<file path="src/rtl/conv_pkg.sv">
// Shared definitions for the convolution input loader and the datapath header decode.
// Holds bus widths, legal image dimension range, the end-of-data marker word and the
// loader state encoding.
package conv_pkg;
  localparam int ADDR_W = 12;
  localparam int DATA_W = 16;
  localparam int DIM_W  = 5;

  localparam logic [DIM_W-1:0]  MIN_DIM    = 5'd3;   // 3x3 kernel needs at least 3
  localparam logic [DIM_W-1:0]  MAX_DIM    = 5'd16;  // one row must fit a 16-bit word
  localparam logic [DATA_W-1:0] END_MARKER = 16'h00FF;

  typedef enum logic [2:0] {
    LD_IDLE,
    LD_HDR_R,
    LD_HDR_C,
    LD_STREAM,
    LD_ROW_WR,
    LD_MARK,
    LD_DONE
  } ld_state_e;
endpackage

</file>
<file path="src/rtl/conv_input_loader_if.sv">
// Pixel stream handshake and input-SRAM write port of the loader.
//   pix_valid/pix_data  : bit-serial pixel source -> loader
//   pix_ready           : loader accepts pix_data this cycle
//   loader_sram_write_* : address/data/strobe toward the input SRAM
// slave = loader side, master = source/SRAM side.
interface conv_input_loader_if;
  import conv_pkg::*;
  logic              pix_valid;
  logic              pix_data;
  logic              pix_ready;
  logic [ADDR_W-1:0] loader_sram_write_address;
  logic [DATA_W-1:0] loader_sram_write_data;
  logic              loader_sram_write_enable;

  modport slave (
    input  pix_valid, pix_data,
    output pix_ready, loader_sram_write_address, loader_sram_write_data,
           loader_sram_write_enable
  );
  modport master (
    output pix_valid, pix_data,
    input  pix_ready, loader_sram_write_address, loader_sram_write_data,
           loader_sram_write_enable
  );
endinterface

</file>
<file path="src/rtl/conv_row_packer.sv">
// Collects one image row from the bit-serial stream into a 16-bit word, pixel c in bit c.
//   clk, reset_b : clock, async active-low reset
//   beat_i       : a pixel is accepted this cycle
//   pix_i        : the accepted pixel
//   clr_i        : clear word and column counter (row has been written)
//   ncols_m1_i   : latched column count minus one
//   word_nxt_o   : row word including this cycle's pixel (feeds the write register)
//   row_done_o   : this beat carries the last column of the row
module conv_row_packer import conv_pkg::*; (
  input  logic              clk,
  input  logic              reset_b,
  input  logic              beat_i,
  input  logic              pix_i,
  input  logic              clr_i,
  input  logic [DIM_W-1:0]  ncols_m1_i,
  output logic [DATA_W-1:0] word_nxt_o,
  output logic              row_done_o
);
  localparam int IDX_W = $clog2(DATA_W);

  logic [DIM_W-1:0]  col_q;
  logic [DATA_W-1:0] word_q, bit_d;

  always_comb begin
    bit_d = '0;
    bit_d[col_q[IDX_W-1:0]] = pix_i;
  end

  assign word_nxt_o = word_q | (beat_i ? bit_d : '0);
  assign row_done_o = beat_i && (col_q == ncols_m1_i);

  always_ff @(posedge clk or negedge reset_b) begin
    if (!reset_b) begin
      col_q  <= '0;
      word_q <= '0;
    end else if (clr_i) begin
      col_q  <= '0;
      word_q <= '0;
    end else if (beat_i) begin
      col_q  <= col_q + DIM_W'(1);
      word_q <= word_nxt_o;
    end
  end
endmodule

</file>
<file path="src/rtl/conv_input_loader.sv">
// Writer side of the convolution input SRAM. One image per load_start is streamed in
// bit-serially and written as [nrows][ncols][row0..rowN-1], optionally followed by
// END_MARKER. Images pack back to back; the write pointer only returns to BASE_ADDR on reset.
//   clk, reset_b          : clock, async active-low reset
//   load_start            : 1-cycle start pulse, samples img_nrows/img_ncols/img_last
//   load_busy, load_error : status (error is sticky until the next legal start)
//   bus (slave)           : pixel handshake + SRAM write port
// Every output is registered. The write registers are loaded on entry to a writing state
// so the strobe is visible during that state (row word lands the cycle after its last pixel).
module conv_input_loader import conv_pkg::*; #(
  parameter logic [ADDR_W-1:0] BASE_ADDR  = 12'h000,
  parameter logic [DATA_W-1:0] END_MARKER = conv_pkg::END_MARKER,
  parameter logic [DIM_W-1:0]  MIN_DIM    = conv_pkg::MIN_DIM,
  parameter logic [DIM_W-1:0]  MAX_DIM    = conv_pkg::MAX_DIM
) (
  input  logic             clk,
  input  logic             reset_b,
  input  logic             load_start,
  input  logic [DIM_W-1:0] img_nrows,
  input  logic [DIM_W-1:0] img_ncols,
  input  logic             img_last,
  output logic             load_busy,
  output logic             load_error,
  conv_input_loader_if.slave bus
);
  ld_state_e         state_q, state_d;
  logic [ADDR_W-1:0] ptr_q, ptr_d, addr_q, addr_d;
  logic [DATA_W-1:0] data_q, data_d, word_nxt;
  logic [DIM_W-1:0]  nrows_q, nrows_d, ncols_q, ncols_d, row_q, row_d, ncols_m1;
  logic              we_q, we_d, ready_q, ready_d, busy_q, busy_d, err_q, err_d;
  logic              last_q, last_d, beat, row_done, start_ok;

  assign start_ok = (img_nrows >= MIN_DIM) && (img_nrows <= MAX_DIM) &&
                    (img_ncols >= MIN_DIM) && (img_ncols <= MAX_DIM);
  assign beat     = ready_q && bus.pix_valid;
  assign ncols_m1 = ncols_q - DIM_W'(1);

  conv_row_packer u_packer (
    .clk        (clk),
    .reset_b    (reset_b),
    .beat_i     (beat),
    .pix_i      (bus.pix_data),
    .clr_i      (state_q == LD_ROW_WR),
    .ncols_m1_i (ncols_m1),
    .word_nxt_o (word_nxt),
    .row_done_o (row_done)
  );

  always_comb begin
    state_d = state_q;
    nrows_d = nrows_q;
    ncols_d = ncols_q;
    row_d   = row_q;
    last_d  = last_q;
    err_d   = err_q;
    ptr_d   = ptr_q;
    addr_d  = addr_q;
    data_d  = data_q;
    we_d    = 1'b0;
    unique case (state_q)
      LD_IDLE: if (load_start) begin
        if (start_ok) begin
          nrows_d = img_nrows;
          ncols_d = img_ncols;
          last_d  = img_last;
          row_d   = '0;
          err_d   = 1'b0;
          state_d = LD_HDR_R;
        end else begin
          err_d   = 1'b1;
        end
      end
      LD_HDR_R:  state_d = LD_HDR_C;
      LD_HDR_C:  state_d = LD_STREAM;
      LD_STREAM: if (row_done) state_d = LD_ROW_WR;
      LD_ROW_WR: begin
        row_d = row_q + DIM_W'(1);
        if (row_q == nrows_q - DIM_W'(1)) state_d = last_q ? LD_MARK : LD_DONE;
        else                              state_d = LD_STREAM;
      end
      LD_MARK:   state_d = LD_DONE;
      LD_DONE:   state_d = LD_IDLE;
      default:   state_d = LD_IDLE;
    endcase

    // Writing states last exactly one cycle, so landing in one means a fresh write.
    unique case (state_d)
      LD_HDR_R:  begin we_d = 1'b1; data_d = {{(DATA_W-DIM_W){1'b0}}, nrows_d}; end
      LD_HDR_C:  begin we_d = 1'b1; data_d = {{(DATA_W-DIM_W){1'b0}}, ncols_q}; end
      LD_ROW_WR: begin we_d = 1'b1; data_d = word_nxt; end
      LD_MARK:   begin we_d = 1'b1; data_d = END_MARKER; end
      default: ;
    endcase
    if (we_d) begin
      addr_d = ptr_q;
      ptr_d  = ptr_q + ADDR_W'(1);  // wraps silently at the top of the SRAM
    end

    ready_d = (state_d == LD_STREAM);
    busy_d  = (state_d != LD_IDLE) && (state_d != LD_DONE);
  end

  always_ff @(posedge clk or negedge reset_b) begin
    if (!reset_b) begin
      state_q <= LD_IDLE;
      ptr_q   <= BASE_ADDR;
      addr_q  <= '0;
      data_q  <= '0;
      we_q    <= 1'b0;
      ready_q <= 1'b0;
      busy_q  <= 1'b0;
      err_q   <= 1'b0;
      nrows_q <= '0;
      ncols_q <= '0;
      row_q   <= '0;
      last_q  <= 1'b0;
    end else begin
      state_q <= state_d;
      ptr_q   <= ptr_d;
      addr_q  <= addr_d;
      data_q  <= data_d;
      we_q    <= we_d;
      ready_q <= ready_d;
      busy_q  <= busy_d;
      err_q   <= err_d;
      nrows_q <= nrows_d;
      ncols_q <= ncols_d;
      row_q   <= row_d;
      last_q  <= last_d;
    end
  end

  assign bus.pix_ready                 = ready_q;
  assign bus.loader_sram_write_address = addr_q;
  assign bus.loader_sram_write_data    = data_q;
  assign bus.loader_sram_write_enable  = we_q;
  assign load_busy                     = busy_q;
  assign load_error                    = err_q;
endmodule
</file>
<file path="src/flat_wrapper.sv">
// flat-port wrapper written by rule: the top's interface ports become plain ports
module conv_input_loader_flat import conv_pkg::*;
#(
  parameter logic [ADDR_W-1:0] BASE_ADDR  = 12'h000,
  parameter logic [DATA_W-1:0] END_MARKER = conv_pkg::END_MARKER,
  parameter logic [DIM_W-1:0]  MIN_DIM    = conv_pkg::MIN_DIM,
  parameter logic [DIM_W-1:0]  MAX_DIM    = conv_pkg::MAX_DIM
)
  (clk, reset_b, load_start, img_nrows, img_ncols, img_last, load_busy, load_error, bus_pix_valid, bus_pix_data, bus_pix_ready, bus_loader_sram_write_address, bus_loader_sram_write_data, bus_loader_sram_write_enable);
  conv_input_loader_if bus_i ();
  input  logic clk;
  input  logic reset_b;
  input  logic load_start;
  input  logic [DIM_W-1:0] img_nrows;
  input  logic [DIM_W-1:0] img_ncols;
  input  logic img_last;
  output logic load_busy;
  output logic load_error;
  input wire logic [$bits(bus_i.pix_valid)-1:0] bus_pix_valid;
  input wire logic [$bits(bus_i.pix_data)-1:0] bus_pix_data;
  output wire logic [$bits(bus_i.pix_ready)-1:0] bus_pix_ready;
  output wire logic [$bits(bus_i.loader_sram_write_address)-1:0] bus_loader_sram_write_address;
  output wire logic [$bits(bus_i.loader_sram_write_data)-1:0] bus_loader_sram_write_data;
  output wire logic [$bits(bus_i.loader_sram_write_enable)-1:0] bus_loader_sram_write_enable;
  assign bus_i.pix_valid = bus_pix_valid;
  assign bus_i.pix_data = bus_pix_data;
  assign bus_pix_ready = bus_i.pix_ready;
  assign bus_loader_sram_write_address = bus_i.loader_sram_write_address;
  assign bus_loader_sram_write_data = bus_i.loader_sram_write_data;
  assign bus_loader_sram_write_enable = bus_i.loader_sram_write_enable;
  conv_input_loader #(.BASE_ADDR(BASE_ADDR), .END_MARKER(END_MARKER), .MIN_DIM(MIN_DIM), .MAX_DIM(MAX_DIM)) u_core (.clk(clk), .reset_b(reset_b), .load_start(load_start), .img_nrows(img_nrows), .img_ncols(img_ncols), .img_last(img_last), .load_busy(load_busy), .load_error(load_error), .bus(bus_i));
endmodule
</file>
<file path="config.mk">
export PLATFORM = ihp-sg13g2
export DESIGN_NAME = conv_input_loader_flat
export DESIGN_NICKNAME = d
export VERILOG_FILES = /design/src/rtl/conv_pkg.sv /design/src/rtl/conv_input_loader_if.sv /design/src/rtl/conv_row_packer.sv /design/src/rtl/conv_input_loader.sv /design/src/flat_wrapper.sv
export SDC_FILE = /design/constraint.sdc
export NUM_CORES = 1
export LEC_CHECK = 0
export BUFFER_PORTS_ARGS = -buffer_cell sg13g2_buf_1
export CORE_MARGIN = 18
export CORE_UTILIZATION = 35
export CTS_CLUSTER_DIAMETER = 40
export DETAILED_ROUTE_END_ITERATION = 16
export PLACE_DENSITY = 0.55
export SYNTH_ARGS = -nofsm -noshare
export SYNTH_HDL_FRONTEND = slang
export SYNTH_SLANG_ARGS = --single-unit
</file>
<file path="constraint.sdc">
create_clock -name clk -period 1.5 [get_ports clk]
set_clock_uncertainty 0.05 [all_clocks]
set_input_delay 0.3 -clock clk [delete_from_list [all_inputs] [get_ports clk]]
set_output_delay 0.3 -clock clk [all_outputs]
set_load 0.05 [all_outputs]
</file>
# Yosys cells after proc, flatten, opt, wreduce, memory -nomap -nowiden
# Cells that the tools add are included.
# op_classes
order_cmp	6
add_sub_neg	5
n_reduce_logical	16
n_eq_ne	15
bitwise_logic	2
mux	22
# op_table
cell	n
$pmux 16 s4	1
$mux 16	3
$mux 5	7
$pmux 3 s6	1
$and 16x16->16	1
$or 16x16->16	1
$add 12x1->12 const B	1
$eq 3x2->1 const B	4
$eq 3x3->1 const B	4
$mux 3	4
$add 5x1->5 const B	2
$eq 5x5->1	2
$ge 5x2->1 const B	2
$le 5x5->1 const B	2
$pmux 5 s2	1
$sub 5x1->5 const B	2
$logic_and 1x1->1	7
$eq 3x1->1 const B	2
$reduce_and 3->1	2
$lt 4x5->1 const B	1
$demux 1 s4	1
$ge 4x1->1 const B	1
$reduce_bool 2->1	2
$reduce_bool 4->1	1
9 further kinds	11
# word_totals
word_cells	80
regBits	84
inputBits	16

# Logic depth before layout (Yosys ltp)
# Gate-level depths: netlist of the first run.
# logic_depth
depth_word	10
ltp_mapped	11
mapped_depth_nobuf	8

# Hierarchy
# Synthesis of the first run repeated with hierarchy kept, for this count alone.
# hier_totals
cells_unflattened	401
area_unflattened_um2	7402.4
# by_module_without_submodules
mod	instances	area_per_inst_um2	cells_each
conv_input_loader	1	5406.6	284
conv_row_packer	1	1995.8	117

# Least setup slack after synthesis of the first run
# OpenSTA, ideal clock, no wires.
# synth_path
path_type	reg2reg
from	reg u_core.row_q[4]
to	reg u_core.ptr_q[8]
n_path_buf	3
setup_ns	0.122
path_slack_ns	0.037
arrival_time_ns	1.290
path_stages_with_launch	12
cell_sequence	dfrbpq_1 -> xnor2_1 -> mux2_1 -> a22oi_1 -> nand4_1 -> buf_4 -> and4_1 -> buf_8 -> inv_8 -> buf_16 -> nand4_1 -> xnor2_1
# synth_via
elab_chain_cells	6
elab_cells_between_ends	9
classes_between	eq/ne (5); mux (3); reduce/logical (1)
# synth_lines
item	line	text
start, declared	conv_input_loader.sv:29	logic [DIM_W-1:0] nrows_q, nrows_d, ncols_q, ncols_d, row_q, row_d, ncols_m1;
start signal, assigned	conv_input_loader.sv:128	row_q <= row_d;
$eq 5x5->1 *	conv_input_loader.sv:78	if (row_q == nrows_q - DIM_W'(1)) state_d = last_q ? LD_MARK : LD_DONE;
$mux 3 *	conv_input_loader.sv:78	
$pmux 3 s6 *	conv_input_loader.sv:60	unique case (state_q)
$eq 3x1->1, or another cell as far along	conv_input_loader.sv:87	unique case (state_d)
$reduce_or 4->1 (no line) *	n/a	
$mux 1 *	conv_input_loader.sv:87	
via u_core.we_d	conv_input_loader.sv:30	logic we_q, we_d, ready_q, ready_d, busy_q, busy_d, err_q, err_d;
end signal, assigned	conv_input_loader.sv:119	ptr_q <= ptr_d;
end, declared	conv_input_loader.sv:27	logic [ADDR_W-1:0] ptr_q, ptr_d, addr_q, addr_d;
# Mark *: on every way through the listed nets, which the timed path passes. The rest lies on a longest branch.
# A chain may end at the register's enable or synchronous reset.

# Worst setup path in the final report of the first run
# layout_path
from	reg u_core.nrows_q[4]
to	reg u_core.ptr_q[4]
# layout_via
elab_chain_cells	7
elab_cells_between_ends	10
classes_between	add/sub (1); eq/ne (5); mux (3); reduce/logical (1)
# layout_lines
item	line	text
start, declared	conv_input_loader.sv:29	
start signal, assigned	conv_input_loader.sv:126	nrows_q <= nrows_d;
$sub 5x1->5 *	conv_input_loader.sv:78	
$eq 5x5->1 *	conv_input_loader.sv:78	
$mux 3 *	conv_input_loader.sv:78	
$pmux 3 s6 *	conv_input_loader.sv:60	
$eq 3x1->1, or another cell as far along	conv_input_loader.sv:87	
$reduce_or 4->1 (no line) *	n/a	
$mux 1 *	conv_input_loader.sv:87	
# Every way passes the cells marked *; elsewhere a longest branch is shown, timed or not.

==> qor.yml, run 1 <==
clocking:
  cts-hold-fix-buffers: 0
  cts.clk_slew.worst_paths_ps: 30
  cts_buffer_depth: 2
  clkLatencyLatePin_ps: 300
  clkSinkCount: 84
  numCtsBuffers: 17
  cts-root-buf: "buf_8"
  cts_tree: "done"
  cts.htree.levels: 4
logic_synthesis:
  synthCells: 371
  yosys.cell_types.count: 31
  synth_area_leaders: "dfrbpq_1, mux2_1, nor2_1"
  synth_largest_area_cell: "dfrbpq_1"
  synth_fp_nets: 387
  synth_top_flop_cell: "dfrbpq_1"
  yosysSeqAreaShare_pct: 58.3
  yosysWarnings: 1
  syn_area_per_cell_um2: 19.0
  synth_area_um2: 7050
  synth.top_cell.area_share_pct: 58.3
  ys_seq_elements: 84
power_and_ir_drop:
  powerDensity_nw_per_um2: 999
  clkPwrFrac_pct: 26.4
  power_frac_seq_pct: 48.5
  swShare_pct: 26.5
  ir_drop_v: 0.0274
  total_power_mw: 8.87
  p_comb_share_pct: 25.0
  internal_power_mw: 6.52
  p_sw_mw: 2.35
  p_leak_nw: 736
grt:
  grt_overflow: 0
  grt_pass1_vias: 3287
  grt_pass1_wl_mm: 21.2
  track_usage_pct: 5.90
  grt_max_degree: 17
  antenna_found_initial: 0
drt:
  metal2Wirelength_mm: 7.15
  route.metal3.wl_mm: 5.87
  routedWlPerCell_um: 25.1
  vias: 3052
  drt_iter0_drc: 117
  vias_per_cell: 5.85
  drt_pass1_iterations: 4
  totalWireLength_mm: 13.1
  drtAntennaViolNets: 0
  drc: 0
  wl_metal4_um: 90
floorplanning:
  start_util_pct: 35.6
  boundaryPins: 48
  die_w_um: 178
  core_area_um2: 19800
  taps: 0
  die-area_um2: 31700
  placementRows: 37
  die_h_um: 178
sta:
  slew_headroom_pct: 90.2
  slew_violations: 0
  holdWs_ps: 160
  tns_ps: 0
  fanout_violations: 1
  final_hold_viol_count: 0
  worstMarginPinSlew_ps: 246
  layout_min_cycle_time_ps: 1500
  worst_slack_ps: 4.97
  min_period_over_period_pct: 99.7
  max_freq_ghz: 0.669
  finalSetupViolations: 0
  rsz0062_at_grt: "yes"
worst_setup_path:
  path_max_fanout: 7
  cpPeakStageDelay_ps: 190
  end_kind: "flop"
  r2r-start: "u_core.nrows_q[4]"
  critical_path_class: "flop to flop"
  start_kind: "flop"
  path_cells: "xnor2_1 > mux2_1 > a22oi_1 > nand4_1 > and4_1 > buf_8 > inv_8 > buf_8 > nand4_1 > xnor2_1"
  arrival_ps: 1620
  worst_ep_required_time_ps: 1630
  startpoint: "u_core.nrows_q[4]"
  reg2reg_setup_slack_ps: 5
  crit_path_top_delay_cell: "dfrbpq_1"
placement:
  place_hpwl_mm: 10.0
  dp_slack_ps: -70.3
  gp_routability_congestion: 0.502
  port_buffers: 47
cells_and_area:
  final_nets: 528
  syn2layout_area_growth_pct: 25.8
  n_antenna_cell: 0
  nFillCells: 1195
  drive_gt1_share_pct: 10.2
  seqCellArea_um2: 4120
  multi_input_area_um2: 2740
outcome:
  outcome: "finished with violations"
  violations: "max-fanout violations"
hold_path:
  hold_class: "input pin to flop"
  hold_start: "img_last"
run:
  cap_violations: 0
==> path summary, 6_finish.rpt <==
kind,depth (start not counted),end
min in group asynchronous,1,u_core.u_packer.col_q[4]
worst min register to register,2,u_core.bus.loader_sram_write_data[8]
worst max-delay path,10,u_core.ptr_q[4]
max in group asynchronous,3,u_core.u_packer.word_q[15]
worst max register to register,10,u_core.ptr_q[4]
worst min-delay path,2,u_core.last_q
==> metrics by stage <==
step | cells | cell area [µm²] | util [%]
after detailed placement | 484 | 7910 | 39.9
after floorplan | 371 | 7050 | -
after global placement | 484 | 7910 | 39.9
final | 522 | 8870 | 44.8
after CTS | 513 | 8740 | 44.1
after global routing | 522 | 8870 | 44.8
==> layer usage <==
layer,GRT usage (%),vias to the layer above,share of wire (%)
Metal5,0,-,0
Metal2,14.9,1382,55
Metal3,9.33,25,45
Metal1,-,1645,-
Metal4,0,0,0.69
==> cells by family (layout without fill, tap and decap cells) <==
group | after synthesis | in the layout | share of synthesized area (%)
and+or+nand+nor | 145 | 145 | 17.4
DFF | 84 | 84 | 58.3
AOI/OAI and AO/OA | 69 | 69 | 9.85
buffers and inverters | 27 | 178 | 3.78
xor gates and xnor gates | 24 | 24 | 4.94
muxes | 22 | 22 | 5.66
==> power by group through the flow <==
stage | clock [mW] | combinational, mW | sequential (mW)
after detailed placement | 0 | 2.14 | 4.31
after global routing | 2.47 | 2.45 | 4.37
after CTS | 2.39 | 2.16 | 4.29
final | 2.35 | 2.22 | 4.30
after floorplan | 0 | 1.12 | 4.64
after global placement | 0 | 2.11 | 4.30
==> area by class of cell <==
type | count | share of cell area, %
Sequential cell | 84 | 46.5
Timing Repair Buffer | 136 | 12.6
Clock inverter | 12 | 0.736
Multi-Input combinational cell | 260 | 30.8
Inverter | 13 | 0.941
Clock buffer | 17 | 8.44
==> synth_stat cells, types with 3 or more instances <==
cell type,count
buf_4,3
xnor2_1,20
nor2_1,41
o21ai_1,32
inv_1,12
mux2_1,22
dfrbpq_1,84
a221oi_1,7
nand3_1,13
a21o_1,7
or2_1,7
buf_2,3
nand2b_1,10
nand4_1,5
and2_1,10
a21oi_1,20
nor2b_1,5
a22oi_1,3
nand2_1,30
xor2_1,4
buf_1,6
nor3_1,17
==> state kept, by name, summed over array words and instances, names as in the netlist <==
signal	flops
u_core.bus.loader_sram_write_enable	1
u_core.state_q	3
u_core.bus.pix_ready	1
u_core.u_packer.word_q	16
u_core.load_busy	1
u_core.nrows_q	5
u_core.ptr_q	12
u_core.load_error	1
u_core.last_q	1
u_core.u_packer.col_q	5
u_core.ncols_q	5
u_core.bus.loader_sram_write_address	12
u_core.row_q	5
u_core.bus.loader_sram_write_data	16
==> critical path: cells and delay by family (launching register included) <==
family | cells | cell delay (ps)
buffers and inverters | 3 | 190
multiplexers | 1 | 190
AND/OR/NAND/NOR | 3 | 440
AO/OA/AOI/OAI | 1 | 110
XOR/XNOR | 2 | 230
flip-flops | 1 | 190
==> layout by cell type (no fill, tap or decap), types with 2 or more instances in the layout <==
master and instances:
buf_1 119, dfrbpq_1 79, nor2_1 40, o21ai_1 32, nand2_1 27, inv_1 24
mux2_1 22, xnor2_1 20, a21oi_1 20, buf_16 16, nand3_1 13, nor3_1 12
nand2b_1 10, and2_1 9, buf_2 9, a21o_1 7, a221oi_1 7, buf_8 7
nor3_2 6, or2_1 6, nor2b_1 5, nand4_1 5, dfrbpq_2 5, xor2_1 4
a22oi_1 3, nand2_2 3, and4_1 2, buf_4 2
==> what timing repair did <==
| action | 4_1_cts | 5_1_grt |
|---|---|---|
| gates cloned | 0 | 0 |
| endpoints found under the setup margin | 14 | 39 |
| resized for setup | 3 | 18 |
| pin swaps | 6 | 18 |
| setup buffers | 0 | 9 |
(Power assumes the default switching activity.)
==> inputs of run 2 (changes only) <==
CORE_UTILIZATION = 49   (was 35)
PLACE_DENSITY = 0.73   (was 0.55)
==> run 2 against run 1 <==
- the run ends with max-fanout violations, negative setup slack unresolved
- global-route usage up 1.2 points
- clock power down 40%
- highest routed layer unchanged
- critical path type unchanged
- cell area down 4.7%
- register-to-register slack lost 40 ps
==> qor.yml, run 2 (synthesized netlist as in run 1, its figures left out) <==
cells_and_area:
  final_cell_area_um2: 8450
  final_nets: 518
  seqCellArea_um2: 4120
  final_common_cell: "buf_1"
  nFillCells: 719
  syn2layout_area_growth_pct: 19.9
  stdcell_count: 512
  final_cell_mix: "buf_1, dfrbpq_1, nor2_1"
  n_antenna_cell: 0
  drive_gt1_share_pct: 10.7
  multi_input_area_um2: 2760
grt:
  track_usage_pct: 7.10
  grt_max_degree: 17
  grt_pass1_wl_mm: 19.7
  grt_overflow: 0
  antenna_found_initial: 0
  grt_pass1_vias: 3161
placement:
  place_inst: 475
  gp_routability_congestion: 0.493
  port_buffers: 47
  place_hpwl_mm: 9.20
  placed_cell_area_um2: 7810
power_and_ir_drop:
  p_leak_nw: 397
  powerDensity_nw_per_um2: 938
  ir_drop_v: 0.0174
  total_power_mw: 7.93
drt:
  routedWlPerCell_um: 23.8
  drtAntennaViolNets: 0
  drt_pass1_iterations: 4
  totalWireLength_mm: 12.2
  vias_per_cell: 5.96
  drc: 0
  vias: 3054
  drt_iter0_drc: 224
sta:
  slew_violations: 0
  finalSetupViolations: 5
  layout_min_cycle_time_ps: 1530
  max_freq_ghz: 0.653
  rsz0062_at_grt: "yes"
  fanout_violations: 1
  worstMarginPinSlew_ps: 270
  min_period_over_period_pct: 102
  final_hold_viol_count: 0
  worst_slack_ps: -31.4
  slew_headroom_pct: 89.2
worst_setup_path:
  end_kind: "flop"
  arrival_ps: 1700
  worst_ep_required_time_ps: 1670
  path_max_fanout: 6
  critical_path_class: "flop to flop"
  start_kind: "flop"
hold_path:
  hold_class: "input pin to flop"
clocking:
  clkLatencyLatePin_ps: 340
  clkSinkCount: 84
  numCtsBuffers: 17
  cts_tree: "done"
  cts.clk_slew.worst_paths_ps: 40
  cts-root-buf: "buf_4"
  cts_buffer_depth: 2
  cts.htree.levels: 4
floorplanning:
  start_util_pct: 50.4
  die_h_um: 156
  die-area_um2: 24300
  die_w_um: 156
  taps: 0
  core_area_um2: 14000
  placementRows: 31
  boundaryPins: 48
run:
  cap_violations: 0
outcome:
  violations: "max-fanout violations, negative setup slack"
  outcome: "finished with violations"
==> run 2: cell types whose count changed in the layout (fill, tap and decap cells not counted), moves of 2 or more <==
| cell | change |
|---|---|
| nand2_2 | +2 |
| buf_8 | +12 |
| nand2_1 | -2 |
| buf_16 | -15 |
| nor2b_2 | +2 |
| buf_1 | -8 |
| nor2b_1 | -2 |
==> run 2: worst max-delay path: stages (launching register included) <==
cell	delay, ps
dfrbpq_1	190
xnor2_1	120
mux2_1	190
a22oi_1	110
nand4_1	180
and4_1	140
buf_8	100
inv_8	30
buf_8	60
nand4_1	130
xnor2_1	110
==> run 2: per-layer routing <==
| layer | GRT usage [%] | wire (µm) | vias to the layer above |
|---|---|---|---|
| Metal1 | - | - | 1627 |
| Metal5 | 0 | 0 | - |
| Metal2 | 18.1 | 6580 | 1361 |
| Metal3 | 11.1 | 5300 | 66 |
| Metal4 | 0 | 301 | 0 |
==> run 2: worst paths after layout <==
check | start | end | slack (ps) | depth (start not counted)
max reg2reg | u_core.row_q[4] | u_core.ptr_q[4] | -30 | 10
min reg2reg | u_core.bus.loader_sram_write_data[12] | u_core.bus.loader_sram_write_data[12] | 230 | 2
max in group asynchronous | reset_b | u_core.bus.loader_sram_write_data[14] | 810 | 4
max | u_core.row_q[4] | u_core.ptr_q[4] | -30 | 10
min | img_last | u_core.last_q | 100 | 2
min in group asynchronous | reset_b | u_core.u_packer.col_q[2] | 210 | 2
==> run 2: layout make-up <==
type,count,area share (%)
sequential,84,48.8
multi-input combinational,260,32.6
timing repair buffer,126,12.2
clock buffer,17,4.64
inverter,13,0.987
clock inverter,12,0.773
==> run 2: per-stage QoR <==
stage / hold WS (ps) / util, % / setup TNS [ps] / worst slack (ps)
floorplan: 210 / - / 0 / 37.3
global placement: 222 / 55.7 / -109 / -13.3
detailed placement: 225 / 55.7 / -621 / -47.2
CTS: 94.0 / 59.5 / 0 / 0.198
global route: 76.9 / 60.4 / -3120 / -121
finish: 102 / 60.4 / -79.2 / -31.4
==> run 2: power breakdown <==
part | internal [mW] | switching, mW
combinational | 0.897 | 1.32
sequential | 4.00 | 0.298
clock | 0.828 | 0.588
total | 5.72 | 2.20
==> run 2: timing repair <==
item | in CTS | in global routing
endpoints found under the setup margin | 18 | 43
hold buffers | 0 | 0
pin swaps | 8 | 12
resized for setup | 6 | 22
setup buffers | 6 | 2
